### src/rtl/pc_gen_btb.sv
// Fetch PC generator with optional branch target buffer and 2-bit predictor.
// Define PCGEN_BTB_EN to build the BTB; otherwise fetch is static not-taken.
module pc_gen_btb #(
  parameter int                    DATA_WIDTH  = 32,
  parameter int                    BTB_ENTRIES = 16,
  parameter logic [DATA_WIDTH-1:0] RESET_PC    = '0
) (
  input  logic                  clk,
  input  logic                  rst,
  input  logic                  en,
  input  logic                  branch_validE,
  input  logic                  branch_takenE,
  input  logic                  jalrinsE,
  input  logic [DATA_WIDTH-1:0] pcE,
  input  logic [DATA_WIDTH-1:0] pc_targetE,
  input  logic [DATA_WIDTH-1:0] alu_outE,
  input  logic                  pred_takenE,
  input  logic [DATA_WIDTH-1:0] pred_targetE,
  output logic [DATA_WIDTH-1:0] pcF,
  output logic [DATA_WIDTH-1:0] pc_plus4F,
  output logic                  pred_takenF,
  output logic [DATA_WIDTH-1:0] pred_targetF,
  output logic                  mispredictE
);

  logic [DATA_WIDTH-1:0] actual_target;
  logic [DATA_WIDTH-1:0] pc_next;
  logic                  unused_alu_lsb;

  assign pc_plus4F      = pcF + DATA_WIDTH'(4);
  assign actual_target  = jalrinsE ? {alu_outE[DATA_WIDTH-1:1], 1'b0} : pc_targetE;
  assign unused_alu_lsb = alu_outE[0];

  // A wrong target on a correctly-predicted taken branch is still a redirect.
  assign mispredictE = branch_validE &
                       ((branch_takenE != pred_takenE) |
                        (branch_takenE & (pred_targetE != actual_target)));

  // Redirect outranks the stall so a flush is never lost while fetch is held.
  always_comb begin
    if (mispredictE)      pc_next = branch_takenE ? actual_target : pcE + DATA_WIDTH'(4);
    else if (!en)         pc_next = pcF;
    else if (pred_takenF) pc_next = pred_targetF;
    else                  pc_next = pc_plus4F;
  end

  always_ff @(posedge clk) begin
    if (rst) pcF <= RESET_PC;
    else     pcF <= pc_next;
  end

`ifdef PCGEN_BTB_EN
  localparam int IW = $clog2(BTB_ENTRIES);
  localparam int TW = DATA_WIDTH - IW - 2;

  typedef struct packed {
    logic                  valid;
    logic [TW-1:0]         tag;
    logic [DATA_WIDTH-1:0] target;
    logic [1:0]            ctr;
  } btb_entry_t;

  btb_entry_t    btb [BTB_ENTRIES];
  btb_entry_t    f_ent, e_ent;
  logic [IW-1:0] f_idx, e_idx;
  logic [TW-1:0] f_tag, e_tag;
  logic          e_hit;

  assign f_idx = pcF[IW+1:2];
  assign f_tag = pcF[DATA_WIDTH-1:IW+2];
  assign e_idx = pcE[IW+1:2];
  assign e_tag = pcE[DATA_WIDTH-1:IW+2];
  assign f_ent = btb[f_idx];
  assign e_ent = btb[e_idx];
  assign e_hit = e_ent.valid && (e_ent.tag == e_tag);

  // Lookup reads the array before this edge's update lands.
  assign pred_takenF  = f_ent.valid && (f_ent.tag == f_tag) && f_ent.ctr[1];
  assign pred_targetF = pred_takenF ? f_ent.target : '0;

  always_ff @(posedge clk) begin
    if (rst) begin
      for (int i = 0; i < BTB_ENTRIES; i++)
        btb[i] <= '{valid: 1'b0, tag: '0, target: '0, ctr: 2'd1};
    end else if (branch_validE) begin
      if (e_hit) begin
        if (branch_takenE) begin
          btb[e_idx].target <= actual_target;
          if (e_ent.ctr != 2'd3) btb[e_idx].ctr <= e_ent.ctr + 2'd1;
        end else if (e_ent.ctr != 2'd0) begin
          btb[e_idx].ctr <= e_ent.ctr - 2'd1;
        end
      end else if (branch_takenE) begin
        // Direct-mapped: a taken miss evicts whatever aliases to this slot.
        btb[e_idx] <= '{valid: 1'b1, tag: e_tag, target: actual_target, ctr: 2'd2};
      end
    end
  end
`else
  assign pred_takenF  = 1'b0;
  assign pred_targetF = '0;
`endif

endmodule

### config.mk
export PLATFORM = asap7
export DESIGN_NAME = pc_gen_btb
export DESIGN_NICKNAME = d
export VERILOG_FILES = /design/src/rtl/pc_gen_btb.sv
export SDC_FILE = /design/constraint.sdc
export NUM_CORES = 1
export LEC_CHECK = 0
export BUFFER_PORTS_ARGS = -buffer_cell BUFx2_ASAP7_75t_R
export CAP_MARGIN = 30
export CORE_MARGIN = 1.2
export CORE_UTILIZATION = 49
export CORNER = TC
export DETAILED_ROUTE_END_ITERATION = 10
export HOLD_SLACK_MARGIN = 8.0
export PLACE_DENSITY = 0.84
export SLEW_MARGIN = 20
export SYNTH_ARGS = -nofsm -noshare
export SYNTH_HDL_FRONTEND = slang
export SYNTH_SLANG_ARGS = --single-unit
### constraint.sdc
# times in ps, capacitances in fF
create_clock -name clk -period 892 [get_ports clk]
set_input_delay 223 -clock clk [delete_from_list [all_inputs] [get_ports clk]]
set_output_delay 223 -clock clk [all_outputs]
set_load 10 [all_outputs]
======== Word level (Yosys, flattened, before mapping) ========
Cells that the tools add are included.
storage, ports and cells
  latch bits .............................. 0
  memories ................................ 0
  bits in writable memories ............... 0
  flip-flop bits (word level) ............. 32
  logic and storage cells ................. 13
  input bits .............................. 135
  memory bits (read-only) ................. 0
operators by class
  $mul .................................... 0
  eq/ne operators ......................... 2
  bitwise logic cells ..................... 3
  div/mod/pow operators ................... 0
  add/subtract/negate cells ............... 2
  shifts and indexed selects .............. 0
  reduce and logical (&&, ||, !) cells .... 1
  magnitude comparators ................... 0
  muxes and demuxes ....................... 4
operators by type and width
  cell                   count
  $mux 32                4
  $add 32x3->32 const B  2
  $ne 32x32->1           1
  $and 1x1->1            2
  $reduce_bool 2->1      1
  $ne 1x1->1             1
  $or 1x1->1             1

======== Logic depth before layout (Yosys ltp) ========
Gate-level depths: netlist (run 1).
  depth after elaboration ................. 6
  depth in mapped cells ................... 13

======== Least setup slack after synthesis (run 1) ========
No wires, ideal clock.
  kind .................................... input -> output
  start point ............................. in jalrinsE
  end point ............................... out mispredictE
  arrival ................................. 565.0 ps
  required time ........................... 669.0 ps
  setup slack ............................. 104.0 ps
  stages .................................. 11
  path through ............................ INVx1 -> BUFx2 -> NAND2x1 -> XNOR2x2 -> OR5x1 -> OR5x1 -> OR3x1 -> NAND2x1 -> INVx1 -> BUFx2 -> BUFx3
between the ends
  cells in the longest elaborated chain, start to end .. 5
ends and longest elaborated chain
  element       RTL line  source
  from (decl)   13        input logic jalrinsE,
  $mux 32       31        assign actual_target = jalrinsE ? {alu_outE[DATA_WIDTH-1:1], 1'b0} : pc_targetE;
  $ne 32x32->1  37        (branch_takenE & (pred_targetE != actual_target)));
  $and 1x1->1   37
  $or 1x1->1    36        ((branch_takenE != pred_takenE) |
  $and 1x1->1   35        assign mispredictE = branch_validE &
  to (decl)     23        output logic mispredictE
Every way passes these cells.

======== Worst setup path in the final report (run 1) ========
Same ends and word-level chain as after synthesis.

==> impl_summary.md, run 1 <==
Outcome
The flow ran to the end, and the final reports show no timing, DRC or antenna violations.

Critical path
On the worst path, the slowest cell contributes a delay of ~50 ps. The critical path's slowest cell is OR3x1. Along the worst path, the maximum fanout reaches 32. The most critical setup path has its startpoint at jalrinsE. STA puts the critical path data arrival time at 649 ps. The startpoint identified for the worst register-to-register timing path is pcF[2]. Traced cell by cell, the critical path runs through BUFx2 > INVx1 > BUFx3 > NAND2x1 > XNOR2x2 > OR5x1 > OR5x1 > OR3x1 > NAND2x1 > INVx1 > BUFx2.

STA classifies the critical path endpoint as a primary output. STA puts the critical path data required time at 669 ps. The worst setup path is launched from a primary input. The worst setup path is of the primary input to primary output kind.

Floorplanning
The overall die area is roughly 180 um^2. The die is approximately 13 um tall. The number of cell rows is 40. The die boundary width is between 10 and 15 um. The I/O pin count is about 230. The area of the core is around 120 um^2. Once the floorplan was initialized, standard cells occupied slightly above 50% of the core.

Synth
In the post-synthesis netlist, the cell with the most instances is BUFx2. The simple-gate share of the synthesized area is between 20% and 30%. In the synthesized netlist the async set-or-reset flop fraction comes to 0%. The average instance in the mapped netlist occupies roughly 0.11 um^2.

Of the total synthesized cell area, the portion taken by full adders, half adders and majority gates is 0%. The share of the synthesized area in compound gates (AO/OA/AOI/OAI) is 24.0%. The dominant combinational cell family by area after synthesis is simple AND/OR/NAND/NOR gates. The biggest area contributor in the post-synthesis netlist is DFFHQNx1. Sorting the synthesized cells by area gives the leading types as DFFHQNx1 (15%), XNOR2x2 (12%), XOR2x2 (10%), AND2x2 (8.6%), AO21x1 (8.4%). The proportion of synthesized chip area in sequential cells is around 15%. The cell area after technology mapping is ~60 um^2. The count of state elements after synthesis is 32. Counting distinct cell types in the post-synthesis netlist gives 27. The synthesized design devotes to its leading area cell type 15.5% of total area.

The commonest cells after synthesis are BUFx2 (61), AND2x2 (59), AO21x1 (58). In the synthesized netlist, the number of instances is roughly 540. The xor and xnor area share after synthesis is between 20% and 30%. The most used flip-flop cell after synthesis is DFFHQNx1. For this run, the number of Yosys warnings is 1.

Route
In this run the remaining antenna-violating nets after routing total 0. After detailed routing, the number of remaining DRC violations is 0. The number of optimization iterations in the first detailed-route pass is 3. After detailed routing, the average wire length per cell comes to around 2.1 um. Wires add up to around 1700 um. Dividing the detail-routed via count by the number of cells gives approximately 6.6. The first-iteration detailed-routing DRC count is 100. The number of vias in the routed layout is 5265.

Global routing
The global routing stage identified its most utilized layer as M2. The wire length of the first global-routing pass is around 2500 um. Global routing used ~7.4% of the available M4 tracks. Global routing used between 10% and 20% of the available M3 tracks. Across every metal layer, demand over resource in global routing totals 10.7%. Entering global routing, the biggest net connects 43 pins. The via count of the first global-routing pass was just over 5000.

The M2 global-route usage is between 20% and 30%. Global routing finished with a remaining overflow of 0.

CTS
The clock tree synthesis step divided the H-tree into 2 levels. The root buffer cell is BUFx4. TritonCTS built the clock tree.

The count of clock tree sinks is 32. The number of clock buffers inserted by TritonCTS is 5. The post-cts hold buffer count is 0.

Post-CTS timing repair inserted 0 buffers for setup. The clock insertion delay at the later pin of the skew report is between 50 and 60 ps. The count of instances resized after the clock tree is built is 0.

The clock-pin slew reported for the worst setup and hold paths after clock tree synthesis is roughly 20 ps. No sink is reached through more buffers than the 2 on the longest clock path.

Cells and area
The final layout net count is 849. The fraction of layout cells with a size suffix above 1 is 57.2%. In the final layout, the registers with the most flip-flops are pcF: 32 flops. After routing the design area is ~75 um^2.

The number of inserted diodes is 0. The count of cells in the finished layout, fillers not included, comes to approximately 800. From synthesis to final layout, the design area changed by 24.2%. The register with the most flip-flops in the layout has 32 of them. pcF holds more flip-flops than any other register. The filler cell count is 641.

STA
On the final layout, the worst hold slack is just over 60 ps. The worst path needs around 870 ps of the cycle, external delays included. Setup repair after global routing left no endpoint under its margin. The worst-margin pin slew is approximately 180 ps. The worst-case clock skew is 2.84 ps.

The final number of hold-violating endpoints is 0. Setup violations remaining at the end of the flow were counted as 0. The post-route setup TNS is 0 ps. The max-slew violation count was 0. The maximum clock frequency is 1150 MHz. Dividing the final minimum period by the clock period gives 97.7%. In this run the tightest slew margin relative to its limit is between 40% and 50%.

Power
The overall power consumption is around 190 uW. The largest vdd supply drop is around 1.4 mV. The leakage power is approximately 62 nW.

The total power divided by cell area is 2520 nW/um^2.

Hold path
The startpoint identified for the worst hold timing path is pcF[0]. The min-delay analysis places its worst path in the category flip-flop to flip-flop.

Placed design
At the end of routability-driven placement, the weighted congestion stood at roughly 0.56. The number of I/O port buffers is a little under 200. The placed cell area is 74.1 um^2.

The number of placed instances, taps included, is approximately 790. The placed wire-length estimate after detailed placement is around 1500 um.

Run
Max-cap violations in this run came to 0.
kinds of logic (layout without fill, tap and decap cells):
family | Yosys count | count (layout)
other | 1 | 33
flip-flops | 32 | 32
AND/OR/NAND/NOR | 185 | 185
buffers and inverters | 100 | 246
XOR/XNOR | 84 | 84
AO/OA/AOI/OAI | 135 | 135
critical path, delay by kind of cell:
| family | cells | cell delay, ps |
|---|---|---|
| simple gates | 5 | 205 |
| buf+inv | 5 | 157 |
| xor+xnor | 1 | 40 |
stage by stage:
| stage | utilization (%) | setup slack, ps |
|---|---|---|
| detailed placement | 62.3 | 29.2 |
| CTS | 63.0 | 30.5 |
| finish | 63.0 | 20.3 |
| global placement | 62.3 | 31.2 |
| global route | 63.0 | 10.6 |
| floorplan | - | 104 |
layer usage:
metal	routed length (um)	vias to the layer above
M3	707	402
M7	0	-
M4	280	77
M6	0	0
M5	76	0
M1	-	2111
M2	607	2675
area by class of cell:
class | count | area [um^2] | share of cell area, %
clock buffers | 8 | 0.773 | 1.03
inverters | 37 | 1.63 | 2.18
multi-input cells | 404 | 44.7 | 59.7
flip-flops and latches | 32 | 9.33 | 12.5
well taps | 80 | 2.33 | 3.11
tie cells | 33 | 1.44 | 1.93
repair buffers | 201 | 14.7 | 19.6
placed cells by master, fill, tap and decap left out:
cell type,Yosys,layout
AND3x1,21,21
AO21x1,58,58
AND4x1,6,6
BUFx4f,0,1
AND2x2,59,59
AOI211x1,9,9
AOI21x1,1,1
NOR3x1,1,1
AO32x1,1,1
TIELOx1,1,33
OAI21x1,9,9
BUFx4,0,5
INVx1,37,36
XNOR2x1,1,1
XOR2x2,39,39
AND5x1,1,1
BUFx3,2,3
DFFHQNx1,32,32
OR3x1,14,14
OR2x2,7,7
BUFx2,61,200
OA21x2,21,21
OR5x1,6,6
XNOR2x2,44,44
NOR2x1,24,24
NAND2x1,34,34
INVx2,0,1
AO221x1,7,7
OR4x1,12,12
OA211x2,29,29
path summary, 6_finish.rpt:
| path | end | slack, ps | cells past startpoint |
|---|---|---|---|
| worst max-delay path | mispredictE | 20 | 11 |
| worst min-delay path | pcF[0] | 61 | 1 |
| worst max register to register | pcF[29] | 420 | 8 |
| worst min register to register | pcF[0] | 61 | 1 |
report_power, final:
part / total [mW] / internal [mW] / switching, mW / leakage, nW
logic: 0.109 / 0.0435 / 0.0655 / 54.2
registers: 0.0513 / 0.0468 / 0.00448 / 7.24
clock network: 0.0281 / 0.0143 / 0.0138 / 0.870
(Power assumes the default switching activity.)
==> run 2, diff against run 1 <==
--- a/config.mk
+++ b/config.mk
@@ -6,13 +6,13 @@
 export NUM_CORES = 1
 export LEC_CHECK = 0
 export BUFFER_PORTS_ARGS = -buffer_cell BUFx2_ASAP7_75t_R
-export CAP_MARGIN = 30
+export CAP_MARGIN = 40
 export CORE_MARGIN = 1.2
-export CORE_UTILIZATION = 49
+export CORE_UTILIZATION = 50
 export CORNER = TC
 export DETAILED_ROUTE_END_ITERATION = 10
 export HOLD_SLACK_MARGIN = 8.0
-export PLACE_DENSITY = 0.84
+export PLACE_DENSITY = 0.85
 export SLEW_MARGIN = 20
 export SYNTH_ARGS = -nofsm -noshare
 export SYNTH_HDL_FRONTEND = slang
==> constraint.sdc (replaced) <==
# times in ps, capacitances in fF
create_clock -name clk -period 1030 [get_ports clk]
set_input_delay 154.5 -clock clk [delete_from_list [all_inputs] [get_ports clk]]
set_output_delay 154.5 -clock clk [all_outputs]
set_load 10 [all_outputs]
==> impl_summary.md, run 2 (synthesis results as in run 1) <==
Outcome
The flow ran to the end, and the final reports show no timing, DRC or antenna violations.

Route
In the routed layout, each cell is associated on average with a via count of approximately 6.6. Detailed routing inserted a total of 5270 vias. The number of design rule violations left after detail routing is 0. The first detailed-routing pass took 4 iterations. After detailed routing, the wire length on M2 is between 500 and 600 um.

Dividing the detail-routed wire length by the instance count gives a little over 2 um. The total routed wirelength is approximately 1600 um. Summed over all nets, wire length on M4 after detailed routing comes to 242 um. In this run the remaining antenna-violating nets after routing total 0. In this run, the number of DRC markers left after iteration 0 of detailed routing was 88. The routed design uses 731 um of M3 wire.

Critical path
The signal on the critical path passes through BUFx2 > INVx1 > NAND2x1 > XNOR2x2 > OR5x1 > OR5x1 > OR3x1 > NAND2x1 > INVx1 > BUFx2. In this design, the stage delay of the slowest critical-path cell is about 98 ps. For the worst setup path, the data arrival time is about 630 ps. STA puts the critical path data required time at just under 900 ps. The worst reg2reg path startpoint is pcF[2].

Together, buffers and inverters on the worst path number 4. The critical path launch point type is a primary input. Setup slack on the worst reg-to-reg path comes out at between 500 and 600 ps. The critical path class is primary input to primary output. The path depth of the worst reg2reg path is 8. For this design, the slowest cell found on the critical path is INVx1. Grouping stages by cell kind, the critical path spends the most delay in simple AND/OR/NAND/NOR gates. The worst setup path is captured at a primary output.

The end of the worst register-to-register path is pcF[29]. Along the worst path, the maximum fanout reaches 32.

STA
Between clock sinks in the finished design, the worst skew comes to roughly 3.8 ps. The final number of hold-violating endpoints is 0. Static timing analysis puts the maximum clock frequency at 1280 MHz. The final setup violation count is 0. Setup repair after global routing left no endpoint under its margin. For the finished layout, the period the worst path requires is slightly below 800 ps. The post-route setup TNS is 0 ps. The headroom to the max-slew limit is a little over a third. The max-slew violation count was 0. The period utilization is between 70% and 80%. The post-route worst hold slack is 61.4 ps. The worst-margin pin slew is between 200 and 250 ps.

Cells and area
The number of inserted diodes is 0. The top cell types in the final layout, fill and taps aside, are BUFx2 (198), AND2x2 (59), AO21x1 (58). At the end of the flow, the number of nets in the layout was 849. The number of flip-flops under the largest register name is 32. The library cell used most frequently in the layout, excluding fill and tap cells, is BUFx2. The register with the most flip-flops in the final layout is pcF. Relative to the synthesized area, the layout overhead comes to 24.3%. The largest registers in the layout are pcF: 32 flops. The finished layout holds between 700 and 800 standard cells, fillers aside. After filler insertion, the fill cell instance count of the layout stands at ~660. The fraction of layout cells with a size suffix above 1 is between 50% and 60%.

Placed design
The number of I/O port buffers is 198. The number of instances in the placed design is 787. After legalization and detailed placement, the total HPWL measured approximately 1400 um.

The routability congestion estimate is ~0.53.

Hold path
The number of instances on the worst hold path is 1. The min-delay analysis places its worst path in the category flip-flop to flip-flop. The path with the worst hold slack has its endpoint at pcF[0]. The start point of the worst hold path is pcF[0].

Floorplanning
The die is around 13 um wide. The starting density of the core is roughly 51%. Pin placement for this block handled 233 I/O pins.

The overall die height is around 13 um. The overall die area is between 150 and 200 um^2. The number of cell rows is 40.

The core region is roughly 120 um^2.

CTS
The post-cts hold buffer count is 0. The count of instances resized after the clock tree is built is 0. CTS saw 32 sinks.

Buffers added to address setup during post-CTS repair amount to 0. The clock tree synthesis step divided the H-tree into 2 levels. Buffers inserted during clock tree synthesis total 5. At the later pin of the worst-skew pair, clock insertion delay measures around 55 ps. After clock tree synthesis, the clock-pin slew on the worst setup and hold paths is between 20 and 25 ps. The root buffer cell is BUFx4. In this run the deepest clock path goes through 2 buffers. The TritonCTS clock tree is built.

Power
The analysis attributes to cell leakage a power of about 62 nW. The total power divided by cell area is between 2000 and 2500 nW/um^2. The largest vdd supply drop is between 1 and 1.5 mV.

Global routing
The via count of the first global-routing pass is around 5200. Global routing used a little over a tenth of the available tracks. The first global-routing pass estimated around 2500 um of wire. After global routing the overflow that remains totals 0.

Entering global routing, the biggest net connects 43 pins.

Run
Max-cap violations in this run came to 0.
## run 2: stage by stage
| stage | cell area (um^2) | setup slack (ps) | util (%) | power, mW |
|---|---|---|---|---|
| floorplan | 61.7 | 379 | - | 0.121 |
| global placement | 74.1 | 251 | 62.9 | 0.139 |
| detailed placement | 74.1 | 247 | 62.9 | 0.140 |
| CTS | 74.9 | 246 | 63.6 | 0.164 |
| global route | 74.9 | 223 | 63.6 | 0.169 |
| finish | 74.9 | 249 | 63.6 | 0.164 |
## run 2: area by class of cell
cell class / count / area (um^2) / area share (%)
multi-input cells: 404 / 44.7 / 59.6
inverters: 37 / 1.62 / 2.16
flip-flops and latches: 32 / 9.33 / 12.5
tie cells: 33 / 1.44 / 1.93
repair buffers: 201 / 14.7 / 19.6
clock buffers: 7 / 0.744 / 0.992
clock inverters: 1 / 0.0729 / 0.0973
well taps: 80 / 2.33 / 3.11
## run 2: report_power, final
group          switching, mW  internal, mW
sequential           0.00390        0.0405
clock                 0.0127        0.0127
combinational         0.0566        0.0376
total                 0.0732        0.0908
## run 2: worst max-delay path by stage
| stage | slack [ps] | depth (start not counted) | start | end |
|---|---|---|---|---|
| after detailed placement | 247 | 10 | jalrinsE | mispredictE |
| after global routing | 223 | 10 | jalrinsE | mispredictE |
| after CTS | 246 | 10 | jalrinsE | mispredictE |
| final | 249 | 10 | jalrinsE | mispredictE |
| after global placement | 251 | 10 | jalrinsE | mispredictE |
| after floorplan | 379 | 11 | jalrinsE | mispredictE |
## run 2: worst reg2reg max path: stages (launching register included)
cell and delay, ps:
DFFHQNx1 74, OR5x1 63, OR4x1 61, OR5x1 72
OR3x1 58, OR4x1 51, XNOR2x1 26, AO221x1 30
OA211x2 36
## run 2: routing by layer
| layer | global-route usage (%) | part of all wire [%] | vias to the layer above |
|---|---|---|---|
| M5 | 4.18 | 6.1 | 0 |
| M3 | 20.8 | 44 | 421 |
| M1 | - | - | 2111 |
| M2 | 22.2 | 35 | 2636 |
| M4 | 5.98 | 15 | 102 |
| M6 | 0 | 0 | 0 |
| M7 | 0 | 0 | - |
==> run 3, diff against run 2 <==
--- a/config.mk
+++ b/config.mk
@@ -8,11 +8,11 @@
 export BUFFER_PORTS_ARGS = -buffer_cell BUFx2_ASAP7_75t_R
 export CAP_MARGIN = 40
 export CORE_MARGIN = 1.2
-export CORE_UTILIZATION = 50
+export CORE_UTILIZATION = 44
 export CORNER = TC
 export DETAILED_ROUTE_END_ITERATION = 10
 export HOLD_SLACK_MARGIN = 8.0
-export PLACE_DENSITY = 0.85
+export PLACE_DENSITY = 0.79
 export SLEW_MARGIN = 20
 export SYNTH_ARGS = -nofsm -noshare
 export SYNTH_HDL_FRONTEND = slang
==> constraint.sdc (replaced) <==
# times in ps, capacitances in fF
create_clock -name clk -period 710 [get_ports clk]
set_input_delay 106.5 -clock clk [delete_from_list [all_inputs] [get_ports clk]]
set_output_delay 106.5 -clock clk [all_outputs]
set_load 10 [all_outputs]
==> impl_summary.md, run 3 (synthesis results as in run 1) <==
Critical path
The path depth of the worst reg2reg path is 8. The number of cells on the critical path is 11. The critical path class is primary input to primary output.

The signal arrival time at the worst endpoint is about 510 ps. The delay of the slowest cell on the worst path is a little under 80 ps. The critical path launch point type is a primary input. The signal on the critical path passes through BUFx2 > INVx1 > BUFx3 > AO21x1 > XOR2x2 > OR4x1 > OR4x1 > OR3x1 > NAND2x1 > INVx1 > BUFx2. STA classifies the critical path endpoint as a primary output. The required time at the worst-slack endpoint is about 600 ps. The slowest stage of the critical path belongs to the cell INVx1. The end of the worst register-to-register path is pcF[29]. The largest fanout of any net on the critical path is 27. For flop-to-flop paths, the worst setup slack is approximately 240 ps. The critical path contains buffers and inverters numbering 5 combined. The worst reg2reg path startpoint is pcF[2]. The cell class contributing the biggest share of worst-path delay is buffers and inverters.

CTS
The number of clock buffers inserted by TritonCTS is 5. Buffers inserted to repair hold after CTS numbered 0. The TritonCTS clock tree is built. The number of setup buffers added after CTS is 0.

The root buffer cell chosen for the clock tree is BUFx4. The tree built by TritonCTS fans out to 32 sinks. The clock insertion delay at the later pin of the skew report is about 56 ps.

In this run the deepest clock path goes through 2 buffers. The number of H-tree branching levels is 2. In this run, post-CTS repair resized a total of 0 instances. After clock tree synthesis, the clock-pin slew on the worst setup and hold paths is about 21 ps.

Route
The average via count per standard cell is approximately 6.7. The first detailed-routing pass took 3 iterations. Signal routing reaches up to M5. The detailed router put a total of 618 um of wire on M2. Detailed routing inserted a total of 5396 vias. The routed design uses 259 um of M4 wire.

The first-iteration detailed-routing DRC count is roughly 110. The number of nets with antenna violations after routing is 0. In the routed design, unresolved DRC markers number 0.

After detailed routing, the average wire length per cell comes to 2.11 um. The routed design uses ~700 um of M3 wire. Summed over all layers, the routed wires come to between 1500 and 2000 um.

STA
Setup violations remaining at the end of the flow were counted as 0. The maximum clock frequency is ~1600 MHz. The final number of hold-violating endpoints is 0.

Adding up every negative setup slack in the final design gives 0 ps. Headroom to the max-slew limit came out at between 40% and 50%. Setup repair after global routing left no endpoint under its margin. The max-slew violation count is 0.

The final setup slack of the worst path is 97.4 ps. For the pin with the worst max-slew slack, the measured transition is around 180 ps. After layout, the worst path uses 86.3% of the clock period. The final critical delay including setup and external delays is between 600 and 700 ps. The worst-case clock skew is around 3.4 ps.

Floorplanning
The initial utilization of the core area, before any placement, comes to a little under half. The total area inside the core boundary comes to between 100 and 150 um^2. The die is about 14 um tall.

The floorplan step set the die width to 14.1 um. The I/O pin count is around 230. The number of cell rows is 42.

The overall die area is just under 200 um^2.

Hold path
The start point of the worst hold path is pcF[0]. Counting instances, the worst hold path has a depth of 1. The path class of the tightest hold or removal check is flip-flop to flip-flop. The endpoint of the worst hold-timing path is pcF[0].

Placed design
The worst setup timing slack at the placement stage is about 91 ps. The placed cell area is 74.4 um^2. The routability congestion estimate is 0.537.

After legalization and detailed placement, the total HPWL measured 1460 um. Including well taps, the total number of placed cells is roughly 790. The number of I/O port buffers is around 200.

Cells and area
In the layout the commonest cells are BUFx2 (198), AND2x2 (59), AO21x1 (58). Summing all multi-input logic gate instances after layout gives between 40 and 50 um^2. The total area of sequential cells is a little over 9 um^2. The final layout net count is ~850. The layout has ~750 filler cells.

The commonest non-fill, non-tap cell in the layout is BUFx2. From synthesis to final layout, the design area changed by 25.4%. The area of all placed cells without fillers is approximately 76 um^2. Counting flops per register, the top entry is pcF. Of the cells placed in the final design, the portion with a size suffix greater than 1 is approximately 57%. The post-layout instance count excluding filler cells is roughly 800. The number of flip-flops under the largest register name is 32. The number of inserted diodes is 0. In the final layout, the registers with the most flip-flops are pcF: 32 flops. Cells fill between 50 and 60% of the core in the end.

Power
For this design the ratio of total power to cell area is around 3400 nW/um^2. The analysis attributes to cell leakage a power of approximately 63 nW. The largest vdd supply drop is 1.24 mV.

Global routing
The via count of the first global-routing pass is around 5200. Global routing consumed, over all layers together, approximately 10% of the routing resources. The first global-routing pass estimated 2520 um of wire. The largest net degree at the start of global routing is between 40 and 50. After global routing the overflow that remains totals 0.

Run
The max-cap check violation count is 0.

Outcome
The flow ran to the end, and the final reports show no timing, DRC or antenna violations.
==> run 3: changes by cell type in the layout (fill, tap and decap cells not counted), sizes merged <==
cell / change
BUF: +2
==> run 3: where the power goes <==
group | internal (mW) | switching [mW] | leakage (nW)
Combinational | 0.0548 | 0.0823 | 54.4
Sequential | 0.0587 | 0.00558 | 7.24
Clock | 0.0331 | 0.0193 | 1.70
==> run 3: per-layer routing <==
metal | GRT usage [%] | vias to the layer above
M3 | 17.9 | 420
M7 | 0 | -
M5 | 4.06 | 0
M1 | - | 2114
M2 | 21.6 | 2749
M4 | 6.05 | 113
M6 | 0 | 0
==> run 3: how the worst max path moves through the flow <==
| stage | slack [ps] | end | startpoint |
|---|---|---|---|
| after CTS | 99 | mispredictE | jalrinsE |
| after floorplan | 155 | mispredictE | jalrinsE |
| after global routing | 82 | mispredictE | jalrinsE |
| after global placement | 94 | pcF[12] | jalrinsE |
| after detailed placement | 91 | pcF[12] | jalrinsE |
| final | 97 | mispredictE | jalrinsE |
==> run 3: cell type report <==
class | count | area share, %
multi-input combinational | 404 | 59.1
timing repair buffer | 203 | 19.7
sequential | 32 | 12.3
tap | 84 | 3.24
inverter | 37 | 2.14
tie | 33 | 1.91
clock buffer | 7 | 1.52
clock inverter | 1 | 0.0964
==> run 3: through the flow <==
stage / hold WS, ps / total power, mW
6_report: 60.9 / 0.254
3_3_place_gp: 61.4 / 0.203
5_1_grt: 63.5 / 0.261
4_1_cts: 61.9 / 0.254
3_5_place_dp: 61.3 / 0.203
2_1_floorplan: 56.4 / 0.176
